### src/rtl/switch_debouncer_pkg.sv
// Shared switch-bank types and constants used by the debouncer and by the
// board-level code that instantiates it.
package switch_debouncer_pkg;

   // Switch bank as seen by the chipset.
   typedef logic [15:0] switch_t;

   // Stable-cycle count used by the board when instantiating the debouncer.
   localparam int unsigned SWITCH_DEBOUNCE_CYCLES = 250_000;

   // Counter width for a given stable-cycle count (at least one bit).
   function automatic int unsigned cnt_width(input int unsigned cycles);
      return (cycles < 2) ? 1 : $clog2(cycles);
   endfunction

endpackage

### src/rtl/switch_debouncer_debounce_bit.sv
// One debounced switch bit. The debounced value follows the synchronised
// input only after the input has disagreed with it for STABLE_CYCLES
// consecutive edges; any return to the old value restarts the count.
// rise_o pulses for one cycle in the cycle the debounced value changes.
module switch_debouncer_debounce_bit
   import switch_debouncer_pkg::*;
#(
   parameter int unsigned STABLE_CYCLES = SWITCH_DEBOUNCE_CYCLES,
   parameter logic        RESET_VALUE   = 1'b0
) (
   input  logic clk_cpu_i,
   input  logic reset_async_ni,
   input  logic sync_i,
   output logic switch_o,
   output logic rise_o
);

   localparam int unsigned   CW       = cnt_width(STABLE_CYCLES);
   localparam logic [CW-1:0] CNT_LAST = CW'(STABLE_CYCLES - 1);

   logic [CW-1:0] cnt_q;
   logic [CW-1:0] cnt_d;
   logic          switch_q;
   logic          switch_d;
   logic          rise;

   // Count consecutive disagreeing edges; commit the new value on the last one.
   always_comb begin
      cnt_d    = cnt_q;
      switch_d = switch_q;
      rise     = 1'b0;
      if (sync_i == switch_q) begin
         cnt_d = '0;
      end else if (cnt_q == CNT_LAST) begin
         switch_d = sync_i;
         cnt_d    = '0;
         rise     = 1'b1;
      end else begin
         cnt_d = cnt_q + CW'(1);
      end
   end

   // Counter and debounced value; reset discards any partial count.
   always_ff @(posedge clk_cpu_i or negedge reset_async_ni) begin
      if (!reset_async_ni) begin
         cnt_q    <= '0;
         switch_q <= RESET_VALUE;
      end else begin
         cnt_q    <= cnt_d;
         switch_q <= switch_d;
      end
   end

   assign switch_o = switch_q;
   assign rise_o   = rise;

endmodule

### src/rtl/switch_debouncer.sv
// Switch-bank debouncer: two-flop synchroniser per bit, independent per-bit
// debounce, and a sticky change mask offered to the CPU side as a
// valid/ready event. event_data_o is the live debounced value.
// Build option: SWITCH_DEBOUNCE_BYPASS_EN removes the debounce counters and
// lets the synchronised value straight through (simulation / bring-up).
module switch_debouncer
   import switch_debouncer_pkg::*;
#(
   parameter int unsigned       WIDTH         = 16,
   parameter int unsigned       STABLE_CYCLES = SWITCH_DEBOUNCE_CYCLES,
   parameter logic [WIDTH-1:0]  RESET_VALUE   = '0
) (
   input  logic             clk_cpu_i,
   input  logic             reset_async_ni,
   input  logic [WIDTH-1:0] switch_async_i,
   output logic [WIDTH-1:0] switch_o,
   output logic             event_valid_o,
   input  logic             event_ready_i,
   output logic [WIDTH-1:0] event_mask_o,
   output logic [WIDTH-1:0] event_data_o
);

   logic [WIDTH-1:0] meta_q;
   logic [WIDTH-1:0] meta_d;
   logic [WIDTH-1:0] sync_q;
   logic [WIDTH-1:0] sync_d;
   logic [WIDTH-1:0] switch_w;
   logic [WIDTH-1:0] rise;
   logic [WIDTH-1:0] mask_q;
   logic [WIDTH-1:0] mask_d;
   logic             valid_q;
   logic             valid_d;
   logic             handshake;

   // Synchroniser chain next-state.
   always_comb begin
      meta_d = switch_async_i;
      sync_d = meta_q;
   end

   // Synchroniser flops; reset loads the debounced reset value so no change is seen.
   always_ff @(posedge clk_cpu_i or negedge reset_async_ni) begin
      if (!reset_async_ni) begin
         meta_q <= RESET_VALUE;
         sync_q <= RESET_VALUE;
      end else begin
         meta_q <= meta_d;
         sync_q <= sync_d;
      end
   end

`ifdef SWITCH_DEBOUNCE_BYPASS_EN
   logic [WIDTH-1:0] switch_q;
   logic [WIDTH-1:0] switch_d;

   // Bypass: debounced value simply follows the synchronised input.
   always_comb begin
      switch_d = sync_q;
      rise     = switch_d ^ switch_q;
   end

   // Bypass debounced-value register.
   always_ff @(posedge clk_cpu_i or negedge reset_async_ni) begin
      if (!reset_async_ni) begin
         switch_q <= RESET_VALUE;
      end else begin
         switch_q <= switch_d;
      end
   end

   assign switch_w = switch_q;
`else
   genvar gi;
   generate
      for (gi = 0; gi < WIDTH; gi++) begin : g_bit
         switch_debouncer_debounce_bit #(
            .STABLE_CYCLES (STABLE_CYCLES),
            .RESET_VALUE   (RESET_VALUE[gi])
         ) u_debounce_bit (
            .clk_cpu_i      (clk_cpu_i),
            .reset_async_ni (reset_async_ni),
            .sync_i         (sync_q[gi]),
            .switch_o       (switch_w[gi]),
            .rise_o         (rise[gi])
         );
      end
   endgenerate
`endif

   // Sticky change mask: cleared by an accepted event, but a change landing
   // in the accept cycle is kept. Valid is registered from the next mask so
   // it tracks the mask exactly with no path from ready.
   always_comb begin
      handshake = valid_q & event_ready_i;
      mask_d    = (handshake ? '0 : mask_q) | rise;
      valid_d   = |mask_d;
   end

   // Event mask and valid registers.
   always_ff @(posedge clk_cpu_i or negedge reset_async_ni) begin
      if (!reset_async_ni) begin
         mask_q  <= '0;
         valid_q <= 1'b0;
      end else begin
         mask_q  <= mask_d;
         valid_q <= valid_d;
      end
   end

   assign switch_o      = switch_w;
   assign event_data_o  = switch_w;
   assign event_mask_o  = mask_q;
   assign event_valid_o = valid_q;

endmodule
### config.mk
export PLATFORM = ihp-sg13g2
export DESIGN_NAME = switch_debouncer
export DESIGN_NICKNAME = d
export VERILOG_FILES = /design/src/rtl/switch_debouncer_pkg.sv /design/src/rtl/switch_debouncer_debounce_bit.sv /design/src/rtl/switch_debouncer.sv
export SDC_FILE = /design/constraint.sdc
export NUM_CORES = 1
export LEC_CHECK = 0
export ABC_AREA = 1
export ABC_CLOCK_PERIOD_IN_PS = 2200
export BUFFER_PORTS_ARGS = -buffer_cell sg13g2_buf_2
export CAP_MARGIN = 20
export CORE_ASPECT_RATIO = 1.2
export CORE_MARGIN = 22
export CORE_UTILIZATION = 55
export CTS_BUF_LIST = sg13g2_buf_8
export CTS_CLUSTER_SIZE = 6
export DETAILED_ROUTE_END_ITERATION = 7
export PLACE_DENSITY = 0.73
export SETUP_SLACK_MARGIN = 0.1
export SLEW_MARGIN = 20
export SYNTH_ARGS = -nofsm -noshare
export SYNTH_HDL_FRONTEND = slang
export SYNTH_SLANG_ARGS = --single-unit
### constraint.sdc
create_clock -name clk_cpu_i -period 2.2 [get_ports clk_cpu_i]
set_clock_uncertainty 0.15 [all_clocks]
set_input_delay 0 -clock clk_cpu_i [delete_from_list [all_inputs] [get_ports clk_cpu_i]]
set_output_delay 0 -clock clk_cpu_i [all_outputs]
set_load 0.05 [all_outputs]
==> impl_metrics.json, run 1 <==
{
  "crit_family": "simple AND/OR/NAND/NOR gates",
  "p_leak_nw": 1421,
  "cp_max_fo": 5,
  "hp-class": "flop to flop",
  "worstPathCellList": "nand2_2 -> nor3_2 -> nand4_1 -> nor3_2 -> nand4_1 -> nor3_2 -> nand3_1 -> nand2b_1 -> nor2b_1",
  "viasPerCell": 5.950,
  "synth_mux_area_frac": 0.01008,
  "n_fill_cell": 2607,
  "synth.avg_cell_area_um2": 16.45,
  "layout_setup_ws_ns": 0.3325,
  "period_needed_ns": 1.868,
  "tap_cells": 0,
  "placed_area_um2": 29660,
  "crit_slowest_cell": "nand4_1",
  "cp_common_cell": "nor3_2",
  "syn-num-nets": 1770,
  "final_antenna_net_count": 0,
  "stdcell_count": 1969,
  "antenna_found_initial": 0,
  "regArea_um2": 17290,
  "hold_violations": 0,
  "power_density_nw_per_um2": 421.1,
  "synth.most_common_cell": "dfrbpq_1",
  "rows": 66,
  "gr-total-overflow": 0,
  "drive_above_1_share": 0.1117,
  "diodes": 0,
  "die_y_um": 294.7,
  "finalPower_mw": 13.54,
  "p_clk_frac": 0.323,
  "finalSetupTns_ns": 0,
  "synth-xor-area-share": 0.008062,
  "io_buffers": 67,
  "dp_hpwl_um": 32020,
  "yosys-top-cells-count": "dfrbpq_1 (353), nor2_1 (330), inv_1 (293)",
  "drt_iter0_drc": 485,
  "grt_pass1_wl_um": 70290,
  "dieArea_um2": 74540,
  "rsz0062_at_grt": "no",
  "start_util": 0.5530,
  "max_slew.worst_pin.slew_ns": 0.3179,
  "synth_flop_cell": "dfrbpq_1",
  "yosysWarnings": 1,
  "multiInputGateArea_um2": 9564,
  "setup_viol": 0,
  "power.internal_mw": 11.59,
  "critPathBufInv": 0,
  "dr.pass1.iters": 5,
  "place_congestion": 0.5146,
  "synth-seq-area-share": 0.6003,
  "drc": 0,
  "num-nets-final": 1984,
  "cts_tree": "done",
  "sequentialPowerShare": 0.652,
  "die_x_um": 252.9,
  "status": "complete, but fails checks",
  "violations": "fanout limit",
  "ctsResizeCount": 0,
  "synth.distinct_cells": 21,
  "pwr-share-comb": 0.026,
  "netlist_area_um2": 28810,
  "synth-simple-area-share": 0.3044,
  "clock_latency_ns": 0.32,
  "io_pins": 68,
  "dp.cells": 1851,
  "netlist_instances": 1751,
  "syn_to_final_growth_pct": 11.60,
  "dp_slack_ns": 0.3626,
  "synth.area.top_cells": "dfrbpq_1 (60%), nor2_1 (8.3%), nor3_1 (7.8%)",
  "synth_compound_area_frac": 0.009448,
  "drv_fanout": 1,
  "cts_made_buffers": 76,
  "grtUsageTotal": 0.07584,
  "required_ns": 2.25,
  "maxCapViolCount": 0,
  "grt_max_degree": 17,
  "fmax_mhz": 535.5,
  "critical_path_arrival_ns": 1.91,
  "yosys.area.top_type_share": 0.6003,
  "p_sw_frac": 0.1439,
  "h-tree-depth": 4,
  "via_count": 11720,
  "wl_per_cell_um": 21.53,
  "ys_ff_latch": 353,
  "power.switching_mw": 1.947,
  "clockBufferDepth": 3,
  "post-synth-top-area-cell": "dfrbpq_1",
  "first_global_vias": 11770,
  "clock_sinks": 353,
  "timing.critical_path.to_type": "flop",
  "relSlewSlack": 0.8732,
  "core_area_um2": 52090,
  "ir_drop_mv": 4.361,
  "hold_ws_ns": 0.03992,
  "critPathMaxStageDelay_ns": 0.27,
  "fin_crit_sh": 0.8489,
  "finish.utilization": 0.6171,
  "cts-root-buf": "buf_8",
  "worstSetupPathType": "flop to flop",
  "synth_comb_area_leader": "simple AND/OR/NAND/NOR gates",
  "timing.final.max_slew_violations": 0,
  "path_clk_slew_ns": 0.03,
  "cp-start-kind": "flop",
  "totalWireLength_um": 42390,
  "fin_area_um2": 32150
}
==> power by group through the flow <==
stage | logic [mW] | clock network, mW | registers [mW]
3_5_place_dp | 0.319 | 0 | 8.90
2_1_floorplan | 0.116 | 0 | 8.91
3_3_place_gp | 0.312 | 0 | 8.89
5_1_grt | 0.391 | 4.68 | 8.82
4_1_cts | 0.356 | 4.43 | 8.82
6_report | 0.350 | 4.37 | 8.82
==> routing by layer <==
metal   part of all wire  up-vias  global-route usage  routed length [µm]
Metal1                 -     6365                   -                   -
Metal2              0.58     5195              0.2054               24750
Metal3              0.40      156              0.1094               16960
Metal4             0.016        0           0.0003571                 677
Metal5                 0        -                   0                   0
==> cells in the final DEF (no fill, tap or decap) <==
master         synthesis  layout
buf_1                 49      80
and3_1                13      13
nor2_2                 4       4
nor2_1               330     330
nand2_2               16      16
nand2b_2               1       1
xor2_1                16      16
nor2b_1               41      41
nand3_1               18      18
buf_2                  0      71
o21ai_1               30      30
buf_8                  0      81
nand2b_1              18      18
nor4_1                47      47
nor3_1               247     247
nor2b_2                5       5
dfrbpq_1             353     353
nor3_2                42      42
nand2_1              145     145
dlygate4sd3_1          0      34
nand4_1               64      64
inv_1                293     294
mux2_1                16      16
and2_1                 3       3
==> final timing paths <==
path	start	end	slack, ns	cells past startpoint
worst max-delay path	g_bit[2].u_debounce_bit.cnt_q[0]	g_bit[2].u_debounce_bit.cnt_q[17]	0.33	9
worst min-delay path	meta_q[7]	sync_q[7]	0.04	0
worst max register to register	g_bit[2].u_debounce_bit.cnt_q[0]	g_bit[2].u_debounce_bit.cnt_q[17]	0.33	9
worst min register to register	meta_q[7]	sync_q[7]	0.04	0
max in group asynchronous	reset_async_ni	g_bit[10].u_debounce_bit.cnt_q[9]	1.02	6
min in group asynchronous	reset_async_ni	g_bit[3].u_debounce_bit.cnt_q[10]	0.30	3
==> sequential cells by signal, indices dropped and copies added, names as in the netlist <==
register	flops
g_bit.u_debounce_bit.cnt_q	288
event_mask_o	16
g_bit.u_debounce_bit.switch_o	16
meta_q	16
sync_q	16
event_valid_o	1
==> what timing repair did <==
action	in CTS	in global routing
setup buffers	0	2
hold buffers	34	0
setup endpoints to repair	0	1
hold endpoints to repair	28	0
==> logic make-up (layout without fill, tap and decap cells) <==
family	count (synthesis)	after routing
AND/OR/NAND/NOR	994	994
flip-flops	353	353
buffers and inverters	342	560
AO/OA/AOI/OAI	30	30
XOR/XNOR	16	16
multiplexers	16	16
==> area by class of cell <==
class                   instances  share of cell area
clock inverters                 1           0.0001693
inverters                     293             0.04961
repair buffers                185             0.05537
flip-flops and latches        353              0.5379
multi-input cells            1056              0.2975
clock buffers                  81             0.05943
No activity file was read; power rests on OpenSTA's default activity.
==> run 2: changes to the inputs <==
Settings changed: ABC_CLOCK_PERIOD_IN_PS 2200 to 1900.
Clock period 2.2 ns to 1.9 ns, I/O delays scaled along.
==> run 2 against run 1 <==
  * The flow still finishes with violations (fanout limit)
  * Count of clock-buffer cells in the layout did not move
  * Final cell count rose by 5.3%
  * Die area did not move
  * Critical path type unchanged
  * Largest cell class unchanged
==> impl_metrics.json, run 2 (synthesis gave the netlist of run 1 again) <==
{
  "regArea_um2": 17310,
  "rsz0062_at_grt": "yes",
  "grt_max_degree": 17,
  "final_cell_mix": "dfrbpq_1 (346), nor2_1 (327), inv_1 (294)",
  "h-tree-depth": 4,
  "syn_to_final_growth_pct": 14.65,
  "fmax_mhz": 564.6,
  "multiInputGateArea_um2": 9640,
  "r2r_slack_ns": 0.13,
  "clock_sinks": 353,
  "largest_reg_flops": 288,
  "crit_end": "g_bit[8].u_debounce_bit.cnt_q[17]",
  "hp-class": "input pin to flop",
  "antenna_found_initial": 0,
  "r2r-start": "g_bit[8].u_debounce_bit.cnt_q[0]",
  "fin_crit_sh": 0.9322,
  "core_area_um2": 52090,
  "io_pins": 68,
  "io_buffers": 67,
  "critical_path_arrival_ns": 1.82,
  "max_slew.worst_pin.slew_ns": 0.3434,
  "maxCapViolCount": 0,
  "status": "complete, but fails checks",
  "finalSetupTns_ns": 0,
  "finish.utilization": 0.6340,
  "rows": 66,
  "critical_path.startpoint": "g_bit[8].u_debounce_bit.cnt_q[0]",
  "drv_fanout": 1,
  "via_count": 12230,
  "p_leak_nw": 1378,
  "n_fill_cell": 2535,
  "timing.final.max_slew_violations": 0,
  "num-nets-final": 2088,
  "gr-total-overflow": 0,
  "clockBufferDepth": 3,
  "setup_viol": 0,
  "drc": 0,
  "clock_latency_ns": 0.32,
  "power_density_nw_per_um2": 475.1,
  "required_ns": 1.95,
  "dp_hpwl_um": 31720,
  "grtUsageTotal": 0.07643,
  "grt_pass1_wl_um": 71040,
  "ir_drop_mv": 10.20,
  "largest-register": "g_bit.u_debounce_bit.cnt_q",
  "relSlewSlack": 0.8630,
  "totalWireLength_um": 44000,
  "violations": "fanout limit",
  "drt_iter0_drc": 577,
  "die_y_um": 294.7,
  "die_x_um": 252.9,
  "start_util": 0.5530,
  "r2r_end": "g_bit[8].u_debounce_bit.cnt_q[17]",
  "place_congestion": 0.5104,
  "wl_per_cell_um": 21.22,
  "worstSetupPathType": "flop to flop",
  "dr.pass1.iters": 4,
  "final_antenna_net_count": 0,
  "drive_above_1_share": 0.1216,
  "first_global_vias": 11890,
  "dieArea_um2": 74540,
  "cp_max_fo": 4,
  "cts-root-buf": "buf_8",
  "layout_commonest_cell": "dfrbpq_1",
  "cp-start-kind": "flop",
  "viasPerCell": 5.901,
  "diodes": 0,
  "reg2reg_depth": 10,
  "period_needed_ns": 1.771,
  "path_clk_slew_ns": 0.03,
  "timing.critical_path.to_type": "flop",
  "hold_violations": 0,
  "cts_made_buffers": 76,
  "cts_tree": "done",
  "tap_cells": 0
}
## run 2: worst max-delay path, cell delays in order (launching register included)
cell	delay, ns
dfrbpq_1	0.20
nand2_2	0.08
nor3_2	0.15
nand4_1	0.19
nor3_2	0.17
nand4_1	0.14
buf_2	0.13
nor3_2	0.14
nand3_1	0.13
nand2b_1	0.06
nor2b_1	0.09
## run 2: timing repair
action / 4_1_cts / 5_1_grt
gates cloned: 0 / 0
resized for setup: 1 / 18
endpoints found under the setup margin: 2 / 54
hold endpoints to repair: 36 / 0
setup buffers: 1 / 87
hold buffers: 33 / 0
pin swaps: 1 / 57
## run 2: area by class of cell
cell class / count / area share
Sequential cell: 353 / 0.5240
Multi-Input combinational cell: 1056 / 0.2919
Timing Repair Buffer: 289 / 0.07784
Clock buffer: 81 / 0.05785
Inverter: 293 / 0.04829
Clock inverter: 1 / 0.0001648
## run 2: layer usage
layer	routed length [µm]	up-vias	track usage	part of all wire
Metal1	-	6586	-	-
Metal5	0	-	0	0
Metal4	1025	0	0	0.023
Metal2	25490	5450	0.2055	0.58
Metal3	17490	196	0.1117	0.40
## run 2: where the power goes
part	switching, mW	internal (mW)
sequential	0.0466	10.2
clock	1.93	3.12
combinational	0.278	0.137
total	2.26	13.4
## run 2: worst min path at each step
| stage | start | endpoint | depth (start not counted) |
|---|---|---|---|
| 2_1_floorplan | switch_async_i[0] | meta_q[0] | 0 |
| 3_3_place_gp | switch_async_i[8] | meta_q[8] | 1 |
| 3_5_place_dp | switch_async_i[11] | meta_q[11] | 1 |
| 4_1_cts | event_ready_i | event_mask_o[6] | 4 |
| 5_1_grt | event_ready_i | event_mask_o[6] | 4 |
| 6_report | event_ready_i | event_mask_o[6] | 4 |
## run 2: per-stage QoR
stage | worst slack, ns | total power [mW] | cells | hold slack [ns] | cell area (µm²)
after global placement | 0.1855 | 10.67 | 1870 | -0.05890 | 29820
after floorplan | 0.3142 | 10.45 | 1751 | -0.1178 | 28810
after detailed placement | 0.08350 | 10.68 | 1870 | -0.05860 | 29820
after CTS | 0.1018 | 15.76 | 1986 | 0.01508 | 32290
final | 0.1289 | 15.69 | 2073 | 0.02246 | 33030
after global routing | 0.03877 | 16.10 | 2073 | 0.04030 | 33030
==> run 3: changes to the inputs <==
Settings changed: CELL_PAD_IN_SITES_DETAIL_PLACEMENT set to 1, CELL_PAD_IN_SITES_GLOBAL_PLACEMENT set to 2, CORE_UTILIZATION 55 to 42, PLACE_DENSITY 0.73 to 0.8, RECOVER_POWER set to 50.
==> run 3 against run 2 <==
  * The flow still finishes with violations (fanout limit)
  * Final cell count rose by 1.8%
  * Non-clock buffer count rose by 37
  * Sequential share of layout area fell by 0.25 points
  * Highest routed layer unchanged
  * Critical path type unchanged
  * Critical path depth did not move
  * Die area is 26% higher
  * Core utilization down 14 points
  * First-iteration DRC count shrank 31%
  * Wire length increased by 14%
  * Sequential power about the same
  * Hold slack improved by 0.017 ns
  * Clock power up 2%
==> impl_metrics.json, run 3 (synthesis gave the netlist of run 1 again) <==
{
  "die_x_um": 283.1,
  "io_buffers": 67,
  "clock_latency_ns": 0.33,
  "worstPathCellList": "nand2_2 -> nor3_2 -> nand4_1 -> buf_2 -> nor3_2 -> nand4_1 -> nor3_2 -> nand3_1 -> nand2b_1 -> nor2b_1",
  "drt_iter0_drc": 398,
  "hp-class": "flop to flop",
  "cp_max_fo": 5,
  "grt_pass1_wl_um": 79860,
  "wl_per_cell_um": 23.86,
  "crit_slowest_cell": "nor3_2",
  "gr-total-overflow": 0,
  "critPathMaxStageDelay_ns": 0.21,
  "num-nets-final": 2125,
  "ir_drop_mv": 7.107,
  "cts_made_buffers": 76,
  "violations": "fanout limit",
  "grt_max_degree": 17,
  "final_cell_mix": "dfrbpq_1 (341), nor2_1 (325), inv_1 (291)",
  "place_congestion": 0.4973,
  "cts-root-buf": "buf_8",
  "rsz0062_at_grt": "yes",
  "hold_violations": 0,
  "max_slew.worst_pin.slew_ns": 0.2940,
  "power.switching_mw": 2.358,
  "clockBufferDepth": 3,
  "largest_reg_flops": 288,
  "largest-register": "g_bit.u_debounce_bit.cnt_q",
  "critical_path_arrival_ns": 1.87,
  "regArea_um2": 17310,
  "drc": 0,
  "cp_common_cell": "nor3_2",
  "cp-start-kind": "flop",
  "die_y_um": 330.9,
  "p_leak_nw": 2109,
  "final_antenna_net_count": 0,
  "start_util": 0.4259,
  "timing.critical_path.to_type": "flop",
  "dieArea_um2": 93670,
  "timing.final.max_slew_violations": 0,
  "first_global_vias": 12780,
  "worstSetupPathType": "flop to flop",
  "fin_crit_sh": 0.9529,
  "antenna_found_initial": 0,
  "multiInputGateArea_um2": 9622,
  "period_needed_ns": 1.811,
  "layout_commonest_cell": "dfrbpq_1",
  "dr.pass1.iters": 4,
  "drive_above_1_share": 0.09716,
  "path_clk_slew_ns": 0.03,
  "power_density_nw_per_um2": 475.5,
  "io_pins": 68,
  "core_area_um2": 67630,
  "drv_fanout": 1,
  "relSlewSlack": 0.8827,
  "sequentialPowerShare": 0.647,
  "viasPerCell": 5.820,
  "power.internal_mw": 13.43,
  "pwr-share-comb": 0.027,
  "dp_hpwl_um": 36640,
  "totalWireLength_um": 50350,
  "via_count": 12280,
  "fmax_mhz": 552.3,
  "finalPower_mw": 15.79,
  "required_ns": 1.96,
  "status": "complete, but fails checks",
  "h-tree-depth": 4,
  "maxCapViolCount": 0,
  "finalSetupTns_ns": 0,
  "cts_tree": "done",
  "p_sw_frac": 0.1494,
  "n_fill_cell": 4569,
  "rows": 75,
  "clock_sinks": 353,
  "p_clk_frac": 0.326,
  "tap_cells": 0,
  "syn_to_final_growth_pct": 15.25,
  "grtUsageTotal": 0.06913,
  "setup_viol": 0,
  "diodes": 0
}
## run 3: final cells by class
cell class / instances / area share
Clock buffer: 81 / 0.05754
Clock inverter: 1 / 0.0001639
Inverter: 293 / 0.04820
Timing Repair Buffer: 326 / 0.08279
Multi-Input combinational cell: 1056 / 0.2898
Sequential cell: 353 / 0.5215
## run 3: power groups by stage
stage	Combinational (mW)	Sequential (mW)	Clock [mW]
final	0.426	10.2	5.15
after global routing	0.482	10.2	5.55
after CTS	0.443	10.2	5.24
after detailed placement	0.399	10.3	0
after global placement	0.391	10.3	0
after floorplan	0.134	10.3	0
## run 3: per-layer routing
layer,track usage,up-vias,wire length [µm]
Metal2,0.1838,5555,29990
Metal1,-,6660,-
Metal5,0,-,0
Metal3,0.1020,66,19990
Metal4,0,0,379
## run 3: final timing paths
check                                            startpoint                                end  slack, ns  cells past startpoint
setup / recovery           g_bit[7].u_debounce_bit.cnt_q[0]  g_bit[7].u_debounce_bit.cnt_q[17]       0.09                     10
hold / removal                                   meta_q[10]                         sync_q[10]       0.04                      0
setup reg to reg           g_bit[7].u_debounce_bit.cnt_q[0]  g_bit[7].u_debounce_bit.cnt_q[17]       0.09                     10
hold reg to reg                                  meta_q[10]                         sync_q[10]       0.04                      0
max in group asynchronous                    reset_async_ni  g_bit[9].u_debounce_bit.cnt_q[10]       0.47                      5
min in group asynchronous                    reset_async_ni  g_bit[3].u_debounce_bit.cnt_q[16]       0.30                      2
## run 3: repair_timing
item,in CTS,in global routing
pin swaps,2,63
gates resized for setup,2,29
hold buffers,34,0
setup buffers,3,111
endpoints found under the setup margin,5,62
endpoints found under the hold margin,24,0
## run 3: critical path, delay by kind of cell (launching register included)
family / cells / cell delay (ns)
buffers and inverters: 1 / 0.13
and+or+nand+nor: 9 / 1.20
DFF: 1 / 0.19
## run 3: metrics by stage
step           cell area (µm²)  instances  utilization  setup slack, ns  hold slack [ns]
4_1_cts                  32410       1999       0.4792           0.1001          0.04149
5_1_grt                  33200       2110       0.4909         -0.03226          0.04723
3_5_place_dp             29910       1880       0.4422          0.05663         -0.05846
3_3_place_gp             29910       1880       0.4422           0.1691         -0.05839
6_report                 33200       2110       0.4909          0.08950          0.03952
2_1_floorplan            28810       1751            -           0.3142          -0.1178
